**config.mk**
```make
export PLATFORM = asap7
export DESIGN_NAME = inst_pc_sequencer_flat
export DESIGN_NICKNAME = d
export VERILOG_FILES = /design/src/rtl/inst_pc_sequencer_pkg.sv /design/src/rtl/inst_pc_sequencer_if.sv /design/src/rtl/inst_pc_sequencer_perf_cnt.sv /design/src/rtl/inst_pc_sequencer.sv /design/src/flat_wrapper.sv
export SDC_FILE = /design/constraint.sdc
export NUM_CORES = 1
export LEC_CHECK = 0
export BUFFER_PORTS_ARGS = -buffer_cell BUFx4_ASAP7_75t_R
export CAP_MARGIN = 20
export CORE_ASPECT_RATIO = 0.5
export CORE_MARGIN = 2
export CORE_UTILIZATION = 25
export CORNER = BC
export CTS_BUF_LIST = BUFx4_ASAP7_75t_R BUFx8_ASAP7_75t_R
export CTS_CLUSTER_SIZE = 8
export DETAILED_ROUTE_END_ITERATION = 10
export PLACE_DENSITY_LB_ADDON = 0.2
export SETUP_SLACK_MARGIN = 10.0
export SLEW_MARGIN = 40
export SYNTH_ARGS = -nofsm -noshare
export SYNTH_HDL_FRONTEND = slang
export SYNTH_HIERARCHICAL = 1
export SYNTH_MINIMUM_KEEP_SIZE = 0
export SYNTH_SLANG_ARGS = --single-unit
```
**constraint.sdc**
```tcl
# times in ps, capacitances in fF
create_clock -name clk_i -period 460 [get_ports clk_i]
set_input_delay 23 -clock clk_i [delete_from_list [all_inputs] [get_ports clk_i]]
set_output_delay 23 -clock clk_i [all_outputs]
set_load 2 [all_outputs]
```
**src/rtl/inst_pc_sequencer_pkg.sv**
```systemverilog
// ============================================================================
// Module  : inst_mem_pkg
// Brief   : Shared types and loop-mode constants for the PC sequencer.
// Revision: 1.0
// ============================================================================
`default_nettype none

package inst_mem_pkg;

    typedef enum logic [1:0] {
        IDLE = 2'd0,
        RUN  = 2'd1,
        DONE = 2'd2
    } seq_state_t;

    localparam logic [1:0] LOOP_DISABLE = 2'd0;
    localparam logic [1:0] LOOP_1D      = 2'd1;
    localparam logic [1:0] LOOP_2D      = 2'd2;
    localparam logic [1:0] LOOP_3D      = 2'd3;

endpackage

`default_nettype wire

```
**src/rtl/inst_pc_sequencer_if.sv**
```systemverilog
// ============================================================================
// Module  : inst_pc_sequencer_if
// Brief   : Control/fetch bundle of the PC sequencer. Perf outputs exist only
//           when INST_PC_SEQ_PERF_CNT_EN is defined.
// Revision: 1.0
// ============================================================================
`default_nettype none

interface inst_pc_sequencer_if #(
    parameter int InstMemAddrWidth = 32,
    parameter int LoopNumWidth     = 2
);
    logic                        start_i;
    logic                        stall_i;
    logic                        dbg_en_i;
    logic                        dbg_step_i;
    logic [LoopNumWidth-1:0]     inst_loop_mode_i;
    logic [InstMemAddrWidth-1:0] inst_last_addr_i;
    logic                        inst_jump_i;
    logic [InstMemAddrWidth-1:0] inst_jump_addr_i;
    logic                        inst_loop_done_i;
    logic [InstMemAddrWidth-1:0] inst_pc_o;
    logic                        inst_rd_en_o;
    logic                        inst_adv_o;
    logic                        inst_clr_o;
    logic                        busy_o;
    logic                        done_o;
`ifdef INST_PC_SEQ_PERF_CNT_EN
    logic [31:0]                 perf_retired_o;
    logic [31:0]                 perf_stall_o;
`endif

    // master: the sequencer itself; slave: CSR / loop-control / memory side
    modport master (
        input  start_i, stall_i, dbg_en_i, dbg_step_i, inst_loop_mode_i,
               inst_last_addr_i, inst_jump_i, inst_jump_addr_i, inst_loop_done_i,
`ifdef INST_PC_SEQ_PERF_CNT_EN
        output perf_retired_o, perf_stall_o,
`endif
        output inst_pc_o, inst_rd_en_o, inst_adv_o, inst_clr_o, busy_o, done_o
    );

    modport slave (
        output start_i, stall_i, dbg_en_i, dbg_step_i, inst_loop_mode_i,
               inst_last_addr_i, inst_jump_i, inst_jump_addr_i, inst_loop_done_i,
`ifdef INST_PC_SEQ_PERF_CNT_EN
        input  perf_retired_o, perf_stall_o,
`endif
        input  inst_pc_o, inst_rd_en_o, inst_adv_o, inst_clr_o, busy_o, done_o
    );

endinterface

`default_nettype wire

```
**src/rtl/inst_pc_sequencer_perf_cnt.sv**
```systemverilog
// ============================================================================
// Module  : inst_perf_cnt
// Brief   : 32-bit saturating event counter with synchronous clear.
// Revision: 1.0
// ============================================================================
`default_nettype none

module inst_perf_cnt (
    input  wire logic        clk_i,
    input  wire logic        rst_i,
    input  wire logic        i_clr,
    input  wire logic        i_en,
    output logic [31:0]      o_cnt
);
    logic [31:0] r_cnt;

    always_ff @(posedge clk_i) begin
        if (rst_i || i_clr) begin
            r_cnt <= '0;
        end else if (i_en && !(&r_cnt)) begin
            r_cnt <= r_cnt + 32'd1;
        end
    end

    assign o_cnt = r_cnt;

endmodule

`default_nettype wire

```
**src/rtl/inst_pc_sequencer.sv**
```systemverilog
// ============================================================================
// Module  : inst_pc_sequencer
// Brief   : Instruction PC sequencer (IDLE/RUN/DONE) with stall/debug
//           qualification. Optional perf counters: INST_PC_SEQ_PERF_CNT_EN.
// Revision: 1.0
// ============================================================================
`default_nettype none

module inst_pc_sequencer
    import inst_mem_pkg::*;
#(
    parameter int InstMemAddrWidth = 32,
    parameter int LoopNumWidth     = 2
) (
    input  wire logic            clk_i,
    input  wire logic            rst_i,
    inst_pc_sequencer_if.master  io_seq
);
    localparam logic [1:0] S_IDLE = IDLE;
    localparam logic [1:0] S_RUN  = RUN;
    localparam logic [1:0] S_DONE = DONE;

    logic [1:0]                  r_state;
    logic [InstMemAddrWidth-1:0] r_pc;
    logic                        w_run;
    logic                        w_start;
    logic                        w_adv;
    logic                        w_fin;

    assign w_run   = (r_state == S_RUN);
    assign w_start = (r_state == S_IDLE) && io_seq.start_i;
    // Stall beats a debug step; a step seen while stalled is simply lost.
    assign w_adv   = w_run && !io_seq.stall_i && (!io_seq.dbg_en_i || io_seq.dbg_step_i);
    assign w_fin   = (io_seq.inst_loop_mode_i == LoopNumWidth'(LOOP_DISABLE))
                   ? (r_pc == io_seq.inst_last_addr_i)
                   : io_seq.inst_loop_done_i;

    always_ff @(posedge clk_i) begin
        if (rst_i) begin
            r_state <= S_IDLE;
            r_pc    <= '0;
        end else begin
            case (r_state)
                S_IDLE: begin
                    if (io_seq.start_i) begin
                        r_pc    <= '0;
                        r_state <= S_RUN;
                    end
                end
                S_RUN: begin
                    if (w_adv) begin
                        if (w_fin) begin
                            r_state <= S_DONE;
                        end else if (io_seq.inst_jump_i) begin
                            r_pc <= io_seq.inst_jump_addr_i;
                        end else begin
                            r_pc <= r_pc + 1'b1;
                        end
                    end
                end
                S_DONE:  r_state <= S_IDLE;
                default: r_state <= S_IDLE;
            endcase
        end
    end

    assign io_seq.inst_pc_o    = r_pc;
    assign io_seq.inst_rd_en_o = w_run;
    assign io_seq.inst_adv_o   = w_adv;
    assign io_seq.inst_clr_o   = w_start || (r_state == S_DONE);
    assign io_seq.busy_o       = (r_state != S_IDLE);
    assign io_seq.done_o       = (r_state == S_DONE);

`ifdef INST_PC_SEQ_PERF_CNT_EN
    logic [31:0] w_retired;
    logic [31:0] w_stalled;

    inst_perf_cnt u_retired (
        .clk_i (clk_i),
        .rst_i (rst_i),
        .i_clr (w_start),
        .i_en  (w_adv),
        .o_cnt (w_retired)
    );

    inst_perf_cnt u_stalled (
        .clk_i (clk_i),
        .rst_i (rst_i),
        .i_clr (w_start),
        .i_en  (w_run && io_seq.stall_i),
        .o_cnt (w_stalled)
    );

    assign io_seq.perf_retired_o = w_retired;
    assign io_seq.perf_stall_o   = w_stalled;
`endif

endmodule

`default_nettype wire

```
**src/flat_wrapper.sv**
```systemverilog
// flat-port wrapper written by rule: the top's interface ports become plain ports
module inst_pc_sequencer_flat import inst_mem_pkg::*;
#(
    parameter int InstMemAddrWidth = 32,
    parameter int LoopNumWidth     = 2
)
  (clk_i, rst_i, io_seq_start_i, io_seq_stall_i, io_seq_dbg_en_i, io_seq_dbg_step_i, io_seq_inst_loop_mode_i, io_seq_inst_last_addr_i, io_seq_inst_jump_i, io_seq_inst_jump_addr_i, io_seq_inst_loop_done_i, io_seq_inst_pc_o, io_seq_inst_rd_en_o, io_seq_inst_adv_o, io_seq_inst_clr_o, io_seq_busy_o, io_seq_done_o);
  inst_pc_sequencer_if #(.InstMemAddrWidth(InstMemAddrWidth), .LoopNumWidth(LoopNumWidth)) io_seq_i ();
  input  wire logic clk_i;
  input  wire logic rst_i;
  input wire logic [$bits(io_seq_i.start_i)-1:0] io_seq_start_i;
  input wire logic [$bits(io_seq_i.stall_i)-1:0] io_seq_stall_i;
  input wire logic [$bits(io_seq_i.dbg_en_i)-1:0] io_seq_dbg_en_i;
  input wire logic [$bits(io_seq_i.dbg_step_i)-1:0] io_seq_dbg_step_i;
  input wire logic [$bits(io_seq_i.inst_loop_mode_i)-1:0] io_seq_inst_loop_mode_i;
  input wire logic [$bits(io_seq_i.inst_last_addr_i)-1:0] io_seq_inst_last_addr_i;
  input wire logic [$bits(io_seq_i.inst_jump_i)-1:0] io_seq_inst_jump_i;
  input wire logic [$bits(io_seq_i.inst_jump_addr_i)-1:0] io_seq_inst_jump_addr_i;
  input wire logic [$bits(io_seq_i.inst_loop_done_i)-1:0] io_seq_inst_loop_done_i;
  output wire logic [$bits(io_seq_i.inst_pc_o)-1:0] io_seq_inst_pc_o;
  output wire logic [$bits(io_seq_i.inst_rd_en_o)-1:0] io_seq_inst_rd_en_o;
  output wire logic [$bits(io_seq_i.inst_adv_o)-1:0] io_seq_inst_adv_o;
  output wire logic [$bits(io_seq_i.inst_clr_o)-1:0] io_seq_inst_clr_o;
  output wire logic [$bits(io_seq_i.busy_o)-1:0] io_seq_busy_o;
  output wire logic [$bits(io_seq_i.done_o)-1:0] io_seq_done_o;
  assign io_seq_i.start_i = io_seq_start_i;
  assign io_seq_i.stall_i = io_seq_stall_i;
  assign io_seq_i.dbg_en_i = io_seq_dbg_en_i;
  assign io_seq_i.dbg_step_i = io_seq_dbg_step_i;
  assign io_seq_i.inst_loop_mode_i = io_seq_inst_loop_mode_i;
  assign io_seq_i.inst_last_addr_i = io_seq_inst_last_addr_i;
  assign io_seq_i.inst_jump_i = io_seq_inst_jump_i;
  assign io_seq_i.inst_jump_addr_i = io_seq_inst_jump_addr_i;
  assign io_seq_i.inst_loop_done_i = io_seq_inst_loop_done_i;
  assign io_seq_inst_pc_o = io_seq_i.inst_pc_o;
  assign io_seq_inst_rd_en_o = io_seq_i.inst_rd_en_o;
  assign io_seq_inst_adv_o = io_seq_i.inst_adv_o;
  assign io_seq_inst_clr_o = io_seq_i.inst_clr_o;
  assign io_seq_busy_o = io_seq_i.busy_o;
  assign io_seq_done_o = io_seq_i.done_o;
  inst_pc_sequencer #(.InstMemAddrWidth(InstMemAddrWidth), .LoopNumWidth(LoopNumWidth)) u_core (.clk_i(clk_i), .rst_i(rst_i), .io_seq(io_seq_i));
endmodule
```
# Word level (Yosys, flattened, before mapping)
# Cells that the tools add are included.
[op_classes]
bitwise = 0
eq_ne = 7
magnitude_cmp = 0
shift = 0
muxes = 10
reduce_logical = 13
n_div = 0
addsub = 1
multipliers = 0
[op_table]
columns = ["operator", "count"]
rows = [
  ["32-bit 2-to-1 mux", 4],
  ["32-bit case mux with 2 select lines", 1],
  ["32-bit by 1-bit adder with 32-bit output (second input constant)", 1],
  ["32-bit == test", 1],
  ["2-bit inequality test (second input constant)", 4],
  ["2-bit 2-to-1 mux", 3],
  ["2-bit zero test", 2],
  ["2-bit case mux with 2 select lines", 1],
  ["4-bit AND reduction", 1],
  ["2-bit nonzero test", 2],
  ["1-bit logical AND", 3],
  ["3-bit AND reduction", 1],
  ["2-bit by 1-bit == test with 1-bit output (second input constant)", 1],
  ["2-bit == test (second input constant)", 1],
  ["1-bit zero test", 2],
  ["1-bit logical OR", 2],
  ["1-bit 2-to-1 mux", 1],
]
[word_totals]
mem_bits_rw = 0
mem_count = 0
latch_bits = 0
out_inout_bits = 37
romBits = 0
inputBits = 74
ff_bits = 34

# Longest topological paths before layout
# Gate-level depths: netlist of the first run.
[logic_depth]
depth_word = 5
mapped_depth = 10
mapped_depth_nobuf = 7

# Worst setup path after synthesis of the first run
# OpenSTA, ideal clock, no wires.
[synth_path]
kind = "reg-to-reg"
startpoint = "reg u_core.r_pc[3], in the netlist u_core/io_seq.inst_pc_o[3]"
endpoint = "reg u_core.r_pc[17], in the netlist u_core/io_seq.inst_pc_o[17]"
arrival_time_ps = 237.9
required_ps = 449.9
setup_time_ps = 10.1
setup_slack_ps = 212.0
stages_incl_launch_ff = 10
path_cell_list = "DFFHQNx1 > BUFx6f > OR5x1 > BUFx6f > OR4x1 > BUFx6f > OR3x1 > OA211x2 > OR3x1 > OA211x2"
[synth_between]
elab_chain_cells = 5
[synth_lines]
columns = ["element", "line", "rtl"]
rows = [
  ["from (decl)", "inst_pc_sequencer.sv:24", "logic [InstMemAddrWidth-1:0] r_pc;"],
  ["from (signal assigned)", "inst_pc_sequencer.sv:55", "r_pc <= io_seq.inst_jump_addr_i;"],
  ["from (signal assigned)", "inst_pc_sequencer.sv:57", "r_pc <= r_pc + 1'b1;"],
  ["32-bit by 1-bit adder with 32-bit output", "inst_pc_sequencer.sv:57", ""],
  ["32-bit 2-to-1 mux", "inst_pc_sequencer.sv:54", "end else if (io_seq.inst_jump_i) begin"],
  ["32-bit 2-to-1 mux", "inst_pc_sequencer.sv:52", "if (w_fin) begin"],
  ["32-bit 2-to-1 mux", "inst_pc_sequencer.sv:51", "if (w_adv) begin"],
  ["32-bit case mux with 2 select lines", "inst_pc_sequencer.sv:43", "case (r_state)"],
]
# Several ways; a longest one is shown, not always the timed one. The select of a mux whose other input is x is not followed.
# A chain may end at the register's enable or synchronous reset.

# Worst setup path in the final report of the first run
[layout_path]
startpoint = "reg u_core.r_pc[0], in the netlist u_core/io_seq.inst_pc_o[0]"
endpoint = "reg u_core.r_pc[18], in the netlist u_core/io_seq.inst_pc_o[18]"
# Same word-level chain as after synthesis.

==> qor.txt, run 1 <==
setup bufs post-CTS -> 0
PD cells -> 5507 nW/um^2
post-DP HPWL -> 1.384 mm
unrepaired setup endpoints after global routing -> false
H-tree depth -> 2
worst slew pin tran -> 184.8 ps
RD Place Congestion -> 0.5458
Crit. End Element -> register
worst-skew pair later-pin latency -> 43 ps
Detail Route Antenna Nets -> 0
setup skew after layout -> 3.205 ps
YS warnings -> 33
Slowest cell on crit path -> OR4x1
synth unique cells -> 35
wire length per cell -> 3.014 um
Pwr Total -> 337.0 uW
Critical Path, Cell by Cell -> OR5x1 -> OR4x1 -> OR3x1 -> OA21x2 -> OR3x1 -> OA211x2
total track usage -> 0.06287
worst reg2reg path startpoint -> u_core/io_seq.inst_pc_o[0]$_SDFFE_PP0P_
largest net degree at the start of global routing -> 48
Layout area overhead -> 23.84%
Vias -> 4687
number of antenna diodes -> 0
Die ar. -> 332.9 um^2
gr ovfl total -> 0
Primary FF master, synth -> DFFHQNx1
Util after Layout -> 0.3177
Clock Path Buffers -> 2
placed instance area -> 60.36 um^2
TritonRoute pass-1 iters -> 4
Worst-path clk slew -> 17 ps
core area -> 192.6 um^2
register area share after synthesis -> 0.2006
Period Utilization, post-route -> 0.6936
CTS Buf Count -> 5
Routed WL -> 1.778 mm
final slew viol count -> 0
synthesized area -> 49.41 um^2
WP data required -> 501 ps
min-delay src -> rst_i
Max Clock Freq -> 3134 MHz
starting density of the core -> 0.2565
syn_nets -> 501
share of post-route cells with drive strength above 1 -> 0.4614
final-report setup violation count -> 0
status -> complete, no violations
Hold Path Class -> in -> reg
# fillers -> 944
nets -> 592
Lkg Pwr -> 41.54 nW
slowest stage delay, CP -> 79 ps
clock sinks -> 34
width of the chip -> 23.88 um
fraction of registers with async set/reset -> 0
clock root buffer -> BUFx4
I/O pin total -> 111
setup TNS -> 0 ps
Worst Setup SP -> u_core/io_seq.inst_pc_o[0]$_SDFFE_PP0P_
design area -> 61.19 um^2
crit path launch type -> register
crit path kind -> reg -> reg
max_cap viols -> 0
peak supply drop -> 1.502 mV
1st-iter DRT viols -> 95
Port Buf Inserts -> 110
Syn Area/Cell -> 0.1157 um^2
most used cell, CP -> OR3x1
Final Hold Viols -> 0
Post-Syn Instances -> 427
Residual DRC -> 0
Crit Path Max Fanout -> 20
crit path DAT -> 360 ps
final period demand of the worst path -> 319.0 ps
global-route wire length before repair -> 2.570 mm
vias in the first global route -> 4313
Die H -> 13.94 um
Vias/cell -> 7.944
CTS tree -> built
Std-Cell Rows -> 36
#FFs+latches synth -> 34
Worst slew margin -> 0.4225
WHS -> 4.077 ps
==> cells in the mapped netlist (all sizes together), types with 13 or more instances <==
library cell	n	area, um^2
OR3	37	3.237
XNOR2	13	2.129
INV	45	1.968
BUF	30	2.639
XOR2	23	3.689
AO21	19	1.662
NAND2	22	1.925
AND4	15	1.531
OR4	22	2.245
NOR2	16	1.458
AND3	23	2.012
OA21	18	1.837
OA211	32	3.732
AND2	18	1.575
DFFHQN	34	9.914
==> cell families after synthesis <==
family / count (synthesis) / share of synthesized area
AND/OR/NAND/NOR: 177 / 0.3379
AO/OA/AOI/OAI: 105 / 0.2505
XOR/XNOR: 36 / 0.1177
flip-flops: 34 / 0.2006
buffers and inverters: 75 / 0.09324
==> critical path, delay by kind of cell, from the launching register on <==
| family | cells | cell delay (ps) |
|---|---|---|
| flip-flops | 1 | 63 |
| AO/OA/AOI/OAI | 2 | 46 |
| AND/OR/NAND/NOR | 4 | 201 |
==> state kept, by name, indices dropped and copies added (netlist names) <==
register                 count
u_core/io_seq.inst_pc_o     32
u_core/r_state               2
==> through the flow <==
| stage | setup slack, ps | std cells |
|---|---|---|
| 2_1_floorplan | 212.0 | 427 |
| 3_5_place_dp | 137.9 | 582 |
| 5_1_grt | 130.6 | 590 |
| 3_3_place_gp | 141.3 | 582 |
| 6_report | 141.0 | 590 |
| 4_1_cts | 143.8 | 590 |
==> area by class of cell <==
| cell class | instances | area [um^2] | area share |
|---|---|---|---|
| clock buffers | 6 | 0.6853 | 0.01120 |
| flip-flops and latches | 34 | 9.914 | 0.1620 |
| repair buffers | 114 | 11.56 | 0.1889 |
| well taps | 72 | 2.100 | 0.03431 |
| clock inverters | 1 | 0.07290 | 0.001191 |
| multi-input cells | 318 | 34.89 | 0.5702 |
| inverters | 45 | 1.968 | 0.03217 |
==> routing by layer <==
layer | part of all wire | routed length, um | track usage
M6 | 0 | 0 | 0
M4 | 0.10 | 179 | 0.02319
M2 | 0.39 | 701 | 0.1436
M5 | 0.071 | 127 | 0.02719
M3 | 0.43 | 770 | 0.1140
M7 | 0 | 0 | 0
==> power by group <==
group / leakage, nW / total, mW / internal, mW / switching [mW]
combinational: 35.4 / 0.131 / 0.0748 / 0.0560
clock: 0.582 / 0.0793 / 0.0370 / 0.0423
sequential: 5.59 / 0.127 / 0.118 / 0.00860
total: 41.5 / 0.337 / 0.230 / 0.107
==> layout by cell type, fill, tap and decap left out, drive strengths merged <==
cell type and n:
INV 46, AND4 15, OAI22 1, BUF 120, OA221 1, OAI21 3, OR4 22, NOR3 4
AND3 23, AO32 12, OA211 32, AOI21 2, NAND3 2, AND2 18, OR3 37, AOI221 3
OR5 4, NAND2 22, AO22 9, XNOR2 13, XOR2 23, OR2 12, AO211 2, DFFHQN 34
AND5 2, AO221 2, NOR2 16, OA21 18, AO31 1, AO21 19
==> path summary, 6_finish.rpt <==
path | end | slack (ps) | cells after the start
setup / recovery | u_core/io_seq.inst_pc_o[18]$_SDFFE_PP0P_ | 141 | 6
hold / removal | u_core/io_seq.inst_pc_o[3]$_SDFFE_PP0P_ | 4 | 3
setup reg to reg | u_core/io_seq.inst_pc_o[18]$_SDFFE_PP0P_ | 141 | 6
hold reg to reg | u_core/io_seq.inst_pc_o[23]$_SDFFE_PP0P_ | 60 | 2
==> what timing repair did <==
item	CTS	global route
hold buffers	1	0
endpoints found under the hold margin	2	0
gates resized for setup	0	0
(Power assumes the default switching activity.)
==> run 2, diff against run 1 <==
- clock period: 460 -> 310 ps (I/O delays scaled with it)
==> run 2 against run 1 <==
Sequential share of layout area down 0.35 points. Combinational power up 53%. Core utilization up 0.71 points. Fmax up 18%. Clock skew down 0.55 ps. Final cell count up 2.7%. Count of clock-buffer cells in the layout unchanged.
==> qor.txt, run 2 (synthesis results as in run 1) <==
Port Buf Inserts -> 110
1st-iter DRT viols -> 144
Max Clock Freq -> 3709 MHz
Die ar. -> 332.9 um^2
gr ovfl total -> 0
pre-CTS setup slack -> 39.78 ps
number of antenna diodes -> 0
core area -> 192.6 um^2
RD Place Congestion -> 0.5479
M3 Usage GRT -> 0.1140
Worst Slack Setup Final -> 40.36 ps
clock root buffer -> BUFx4
wire length per cell -> 2.970 um
GR Util M4 -> 0.02272
slowest stage delay, CP -> 64 ps
Crit Path Max Fanout -> 20
width of the chip -> 23.88 um
Buf/Inv on CP -> 1
setup TNS -> 0 ps
Residual DRC -> 0
crit path kind -> reg -> reg
final period demand of the worst path -> 269.6 ps
share of post-route cells with drive strength above 1 -> 0.4775
Slowest cell on crit path -> DFFHQNx1
global-route wire length before repair -> 2.604 mm
WP data required -> 351 ps
Detail Route Antenna Nets -> 0
Worst path top cell family by delay -> simple AND/OR/NAND/NOR gates
busiest layer in global routing -> M2
commonest non-fill, non-tap cell in the layout -> BUFx4
cell depth of the worst setup path -> 7
I/O pin total -> 111
Worst Setup SP -> u_core/io_seq.inst_pc_o[0]$_SDFFE_PP0P_
Layout area overhead -> 26.61%
crit path launch type -> register
Die H -> 13.94 um
post-DP HPWL -> 1.427 mm
starting density of the core -> 0.2565
area of the multi-input gates -> 34.89 um^2
Pwr Total -> 511.1 uW
total track usage -> 0.06322
crit path capture -> u_core/io_seq.inst_pc_o[29]$_SDFFE_PP0P_
final-report setup violation count -> 0
TritonRoute pass-1 iters -> 3
Critical Path, Cell by Cell -> OR5x1 -> OR4x1 -> BUFx3 -> OR3x1 -> OR2x2 -> OA211x2 -> AO31x2
Reg2Reg Depth -> 7
setup skew after layout -> 2.658 ps
worst r2r dst -> u_core/io_seq.inst_pc_o[29]$_SDFFE_PP0P_
Period Utilization, post-route -> 0.8698
worst slew pin tran -> 116.5 ps
max FFs per register -> 32
WHS -> 1.759 ps
worst reg2reg path startpoint -> u_core/io_seq.inst_pc_o[0]$_SDFFE_PP0P_
Worst slew margin -> 0.6361
Routed WL -> 1.800 mm
largest net degree at the start of global routing -> 48
H-tree depth -> 2
Crit. End Element -> register
unrepaired setup endpoints after global routing -> false
Lkg Pwr -> 43.18 nW
CTS tree -> built
Final Hold Viols -> 0
storage element area -> 9.914 um^2
# fillers -> 976
status -> complete, no violations
Vias/cell -> 7.822
Std-Cell Rows -> 36
final slew viol count -> 0
nets -> 607
commonest cells after routing, fill and taps aside -> 115 x BUFx4, 45 x INVx1, 37 x OR3x1
Hold Path Class -> in -> reg
Worst-path clk slew -> 18 ps
PD cells -> 8169 nW/um^2
CTS Buf Count -> 5
crit path DAT -> 311 ps
peak supply drop -> 1.817 mV
max_cap viols -> 0
Worst R2R Setup Slack -> 40 ps
placed instance area -> 61.59 um^2
clock sinks -> 34
design area -> 62.56 um^2
worst-skew pair later-pin latency -> 43 ps
GR Util M2 -> 0.1478
Clock Path Buffers -> 2
Vias -> 4740
vias in the first global route -> 4370
## run 2: cell types whose count changed in the layout (fill, tap and decap cells not counted)
cell | previous run | this run
BUFx3 | 3 | 17
BUFx2 | 1 | 2
INVx3 | 1 | 0
INVx4 | 0 | 1
INVx2 | 0 | 1
## run 2: worst min path at each step
stage / from / end / slack, ps / depth (start not counted)
3_5_place_dp: rst_i / u_core/io_seq.inst_pc_o[4]$_SDFFE_PP0P_ / 30 / 2
5_1_grt: io_seq_inst_jump_addr_i[0] / u_core/io_seq.inst_pc_o[0]$_SDFFE_PP0P_ / 0.1 / 3
2_1_floorplan: rst_i / u_core/io_seq.inst_pc_o[3]$_SDFFE_PP0P_ / 10 / 1
3_3_place_gp: rst_i / u_core/io_seq.inst_pc_o[4]$_SDFFE_PP0P_ / 30 / 2
4_1_cts: io_seq_inst_jump_addr_i[0] / u_core/io_seq.inst_pc_o[0]$_SDFFE_PP0P_ / 0.5 / 3
6_report: io_seq_inst_jump_addr_i[0] / u_core/io_seq.inst_pc_o[0]$_SDFFE_PP0P_ / 2 / 3
## run 2: per-stage QoR
step	util	cells
6_report	0.3248	606
5_1_grt	0.3248	606
4_1_cts	0.3248	606
3_5_place_dp	0.3197	596
3_3_place_gp	0.3197	596
2_1_floorplan	-	427
## run 2: repair_timing
| action | 4_1_cts | 5_1_grt |
|---|---|---|
| hold endpoints to repair | 2 | 0 |
| setup buffers | 0 | 0 |
| hold buffers | 2 | 0 |
| gates resized for setup | 0 | 0 |
## run 2: routing by layer
layer  share of wire  wire length (um)  up-vias
M1                 -                 -     1756
M4             0.096               172       89
M6                 0                 0        0
M7                 0                 0        -
M5             0.064               115        0
M2              0.41               733     2566
M3              0.43               778      329
## run 2: tightest hold or removal path, delay by kind of cell
family / cells / cell delay [ps]
compound gates: 1 / 13
buf+inv: 1 / 16
simple gates: 1 / 12
## run 2: area by class of cell
cell class | count | area share
clock buffer | 6 | 0.01095
tap | 72 | 0.03356
timing repair buffer | 129 | 0.2055
inverter | 45 | 0.03146
clock inverter | 2 | 0.002330
sequential | 34 | 0.1585
multi-input combinational | 318 | 0.5577
## run 2: power breakdown
group,internal (mW),total (mW),switching (mW)
combinational,0.114,0.200,0.0861
clock,0.0563,0.125,0.0683
sequential,0.175,0.186,0.0110
total,0.346,0.511,0.165
==> run 3, diff against run 2 <==
- clock period: 310 -> 335 ps (I/O delays scaled with it)
==> run 3 against run 2 <==
Non-clock buffer count down 2. Cell area down 0.28%. Global-route usage hardly changed. Fmax is 6.6% lower. Hold slack gained 0.84 ps. Die area did not move. Flip-flop and latch count stayed put. Clock skew increased by 0.46 ps.
==> qor.txt, run 3 (synthesis results as in run 1) <==
Period Utilization, post-route -> 0.8616
peak supply drop -> 2.479 mV
crit path launch type -> register
starting density of the core -> 0.2565
Layout area overhead -> 26.26%
final period demand of the worst path -> 288.6 ps
Vias -> 4692
unrepaired setup endpoints after global routing -> false
storage element area -> 9.914 um^2
final slew viol count -> 0
TritonRoute pass-1 iters -> 4
PD cells -> 7534 nW/um^2
WP data required -> 372 ps
commonest cells after routing, fill and taps aside -> 115 x BUFx4, 45 x INVx1, 37 x OR3x1
Hold Path Class -> in -> reg
Worst-path clk slew -> 18 ps
max FFs per register -> 32
H-tree depth -> 2
setup bufs post-CTS -> 0
Routed WL -> 1.803 mm
largest net degree at the start of global routing -> 48
Crit. End Element -> register
Clock Path Buffers -> 2
Port Buf Inserts -> 110
RD Place Congestion -> 0.5628
worst-skew pair later-pin latency -> 43 ps
total track usage -> 0.06351
Die H -> 13.94 um
nets -> 605
clock sinks -> 34
status -> complete, no violations
worst slew pin tran -> 146.3 ps
Std-Cell Rows -> 36
setup skew after layout -> 3.120 ps
Worst slew margin -> 0.5430
post-DP HPWL -> 1.455 mm
# fillers -> 951
core area -> 192.6 um^2
Vias/cell -> 7.768
setup TNS -> 0 ps
Pwr Total -> 470.0 uW
Max Clock Freq -> 3465 MHz
Die ar. -> 332.9 um^2
Detail Route Antenna Nets -> 0
commonest non-fill, non-tap cell in the layout -> BUFx4
CTS tree -> built
clock root buffer -> BUFx4
CTS Buf Count -> 5
final-report setup violation count -> 0
wire length per cell -> 2.985 um
crit path kind -> reg -> reg
Residual DRC -> 0
I/O pin total -> 111
width of the chip -> 23.88 um
share of post-route cells with drive strength above 1 -> 0.4756
gr ovfl total -> 0
global-route wire length before repair -> 2.596 mm
number of antenna diodes -> 0
Crit Path Max Fanout -> 11
vias in the first global route -> 4281
max_cap viols -> 0
1st-iter DRT viols -> 181
crit path DAT -> 326 ps
Final Hold Viols -> 0
Lkg Pwr -> 43.01 nW
area of the multi-input gates -> 34.89 um^2
==> run 3: changes by cell type in the layout (fill, tap and decap cells not counted), sizes merged <==
cell  change
BUF       -2
==> run 3: cell type report <==
type,instances,share of cell area
inverters,45,0.03155
well taps,72,0.03365
clock buffers,6,0.01098
clock inverters,2,0.002337
multi-input cells,318,0.5592
repair buffers,127,0.2033
flip-flops and latches,34,0.1589
==> run 3: worst max-delay path, cell delays in order, from the launching register on <==
cell      delay (ps)
DFFHQNx1          60
AND2x2            26
OR4x1             26
OR4x1             26
OR5x1             57
NAND2x1           47
AO211x2           35
==> run 3: power by group <==
group | internal, mW | switching, mW | total, mW
combinational | 0.105 | 0.0799 | 0.184
sequential | 0.162 | 0.0104 | 0.173
clock | 0.0520 | 0.0610 | 0.113
total | 0.319 | 0.151 | 0.470
==> run 3: what timing repair did <==
item | 4_1_cts | 5_1_grt
hold buffers | 2 | 0
endpoints found under the hold margin | 2 | 0
resized for setup | 0 | 0
==> run 3: per-layer routing <==
metal  up-vias  track usage  wire length, um
M4          94      0.02424              180
M2        2509       0.1511              752
M1        1752            -                -
M7           -            0                0
M6           0            0                0
M3         335       0.1111              755
M5           2      0.02525              113
==> run 3: through the flow <==
| stage | instance area, um^2 | util | setup WS [ps] | cells | hold WS, ps |
|---|---|---|---|---|---|
| after floorplan | 49.41 | - | 87.01 | 427 | 11.48 |
| after global placement | 61.41 | 0.3188 | 46.81 | 594 | 31.30 |
| after detailed placement | 61.41 | 0.3188 | 45.94 | 594 | 31.63 |
| after CTS | 62.39 | 0.3239 | 50.29 | 604 | 1.467 |
| after global routing | 62.39 | 0.3239 | 39.36 | 604 | 0.9138 |
| final | 62.39 | 0.3239 | 46.37 | 604 | 2.599 |
==> run 3: final timing paths <==
check             cells after the start                                      from  slack, ps                                       end
setup / recovery                      6   u_core/io_seq.inst_pc_o[1]$_SDFFE_PP0P_         46   u_core/io_seq.inst_pc_o[0]$_SDFFE_PP0P_
hold / removal                        3                io_seq_inst_jump_addr_i[0]          3   u_core/io_seq.inst_pc_o[0]$_SDFFE_PP0P_
hold reg to reg                       2  u_core/io_seq.inst_pc_o[23]$_SDFFE_PP0P_         59  u_core/io_seq.inst_pc_o[23]$_SDFFE_PP0P_
setup reg to reg                      6   u_core/io_seq.inst_pc_o[1]$_SDFFE_PP0P_         46   u_core/io_seq.inst_pc_o[0]$_SDFFE_PP0P_
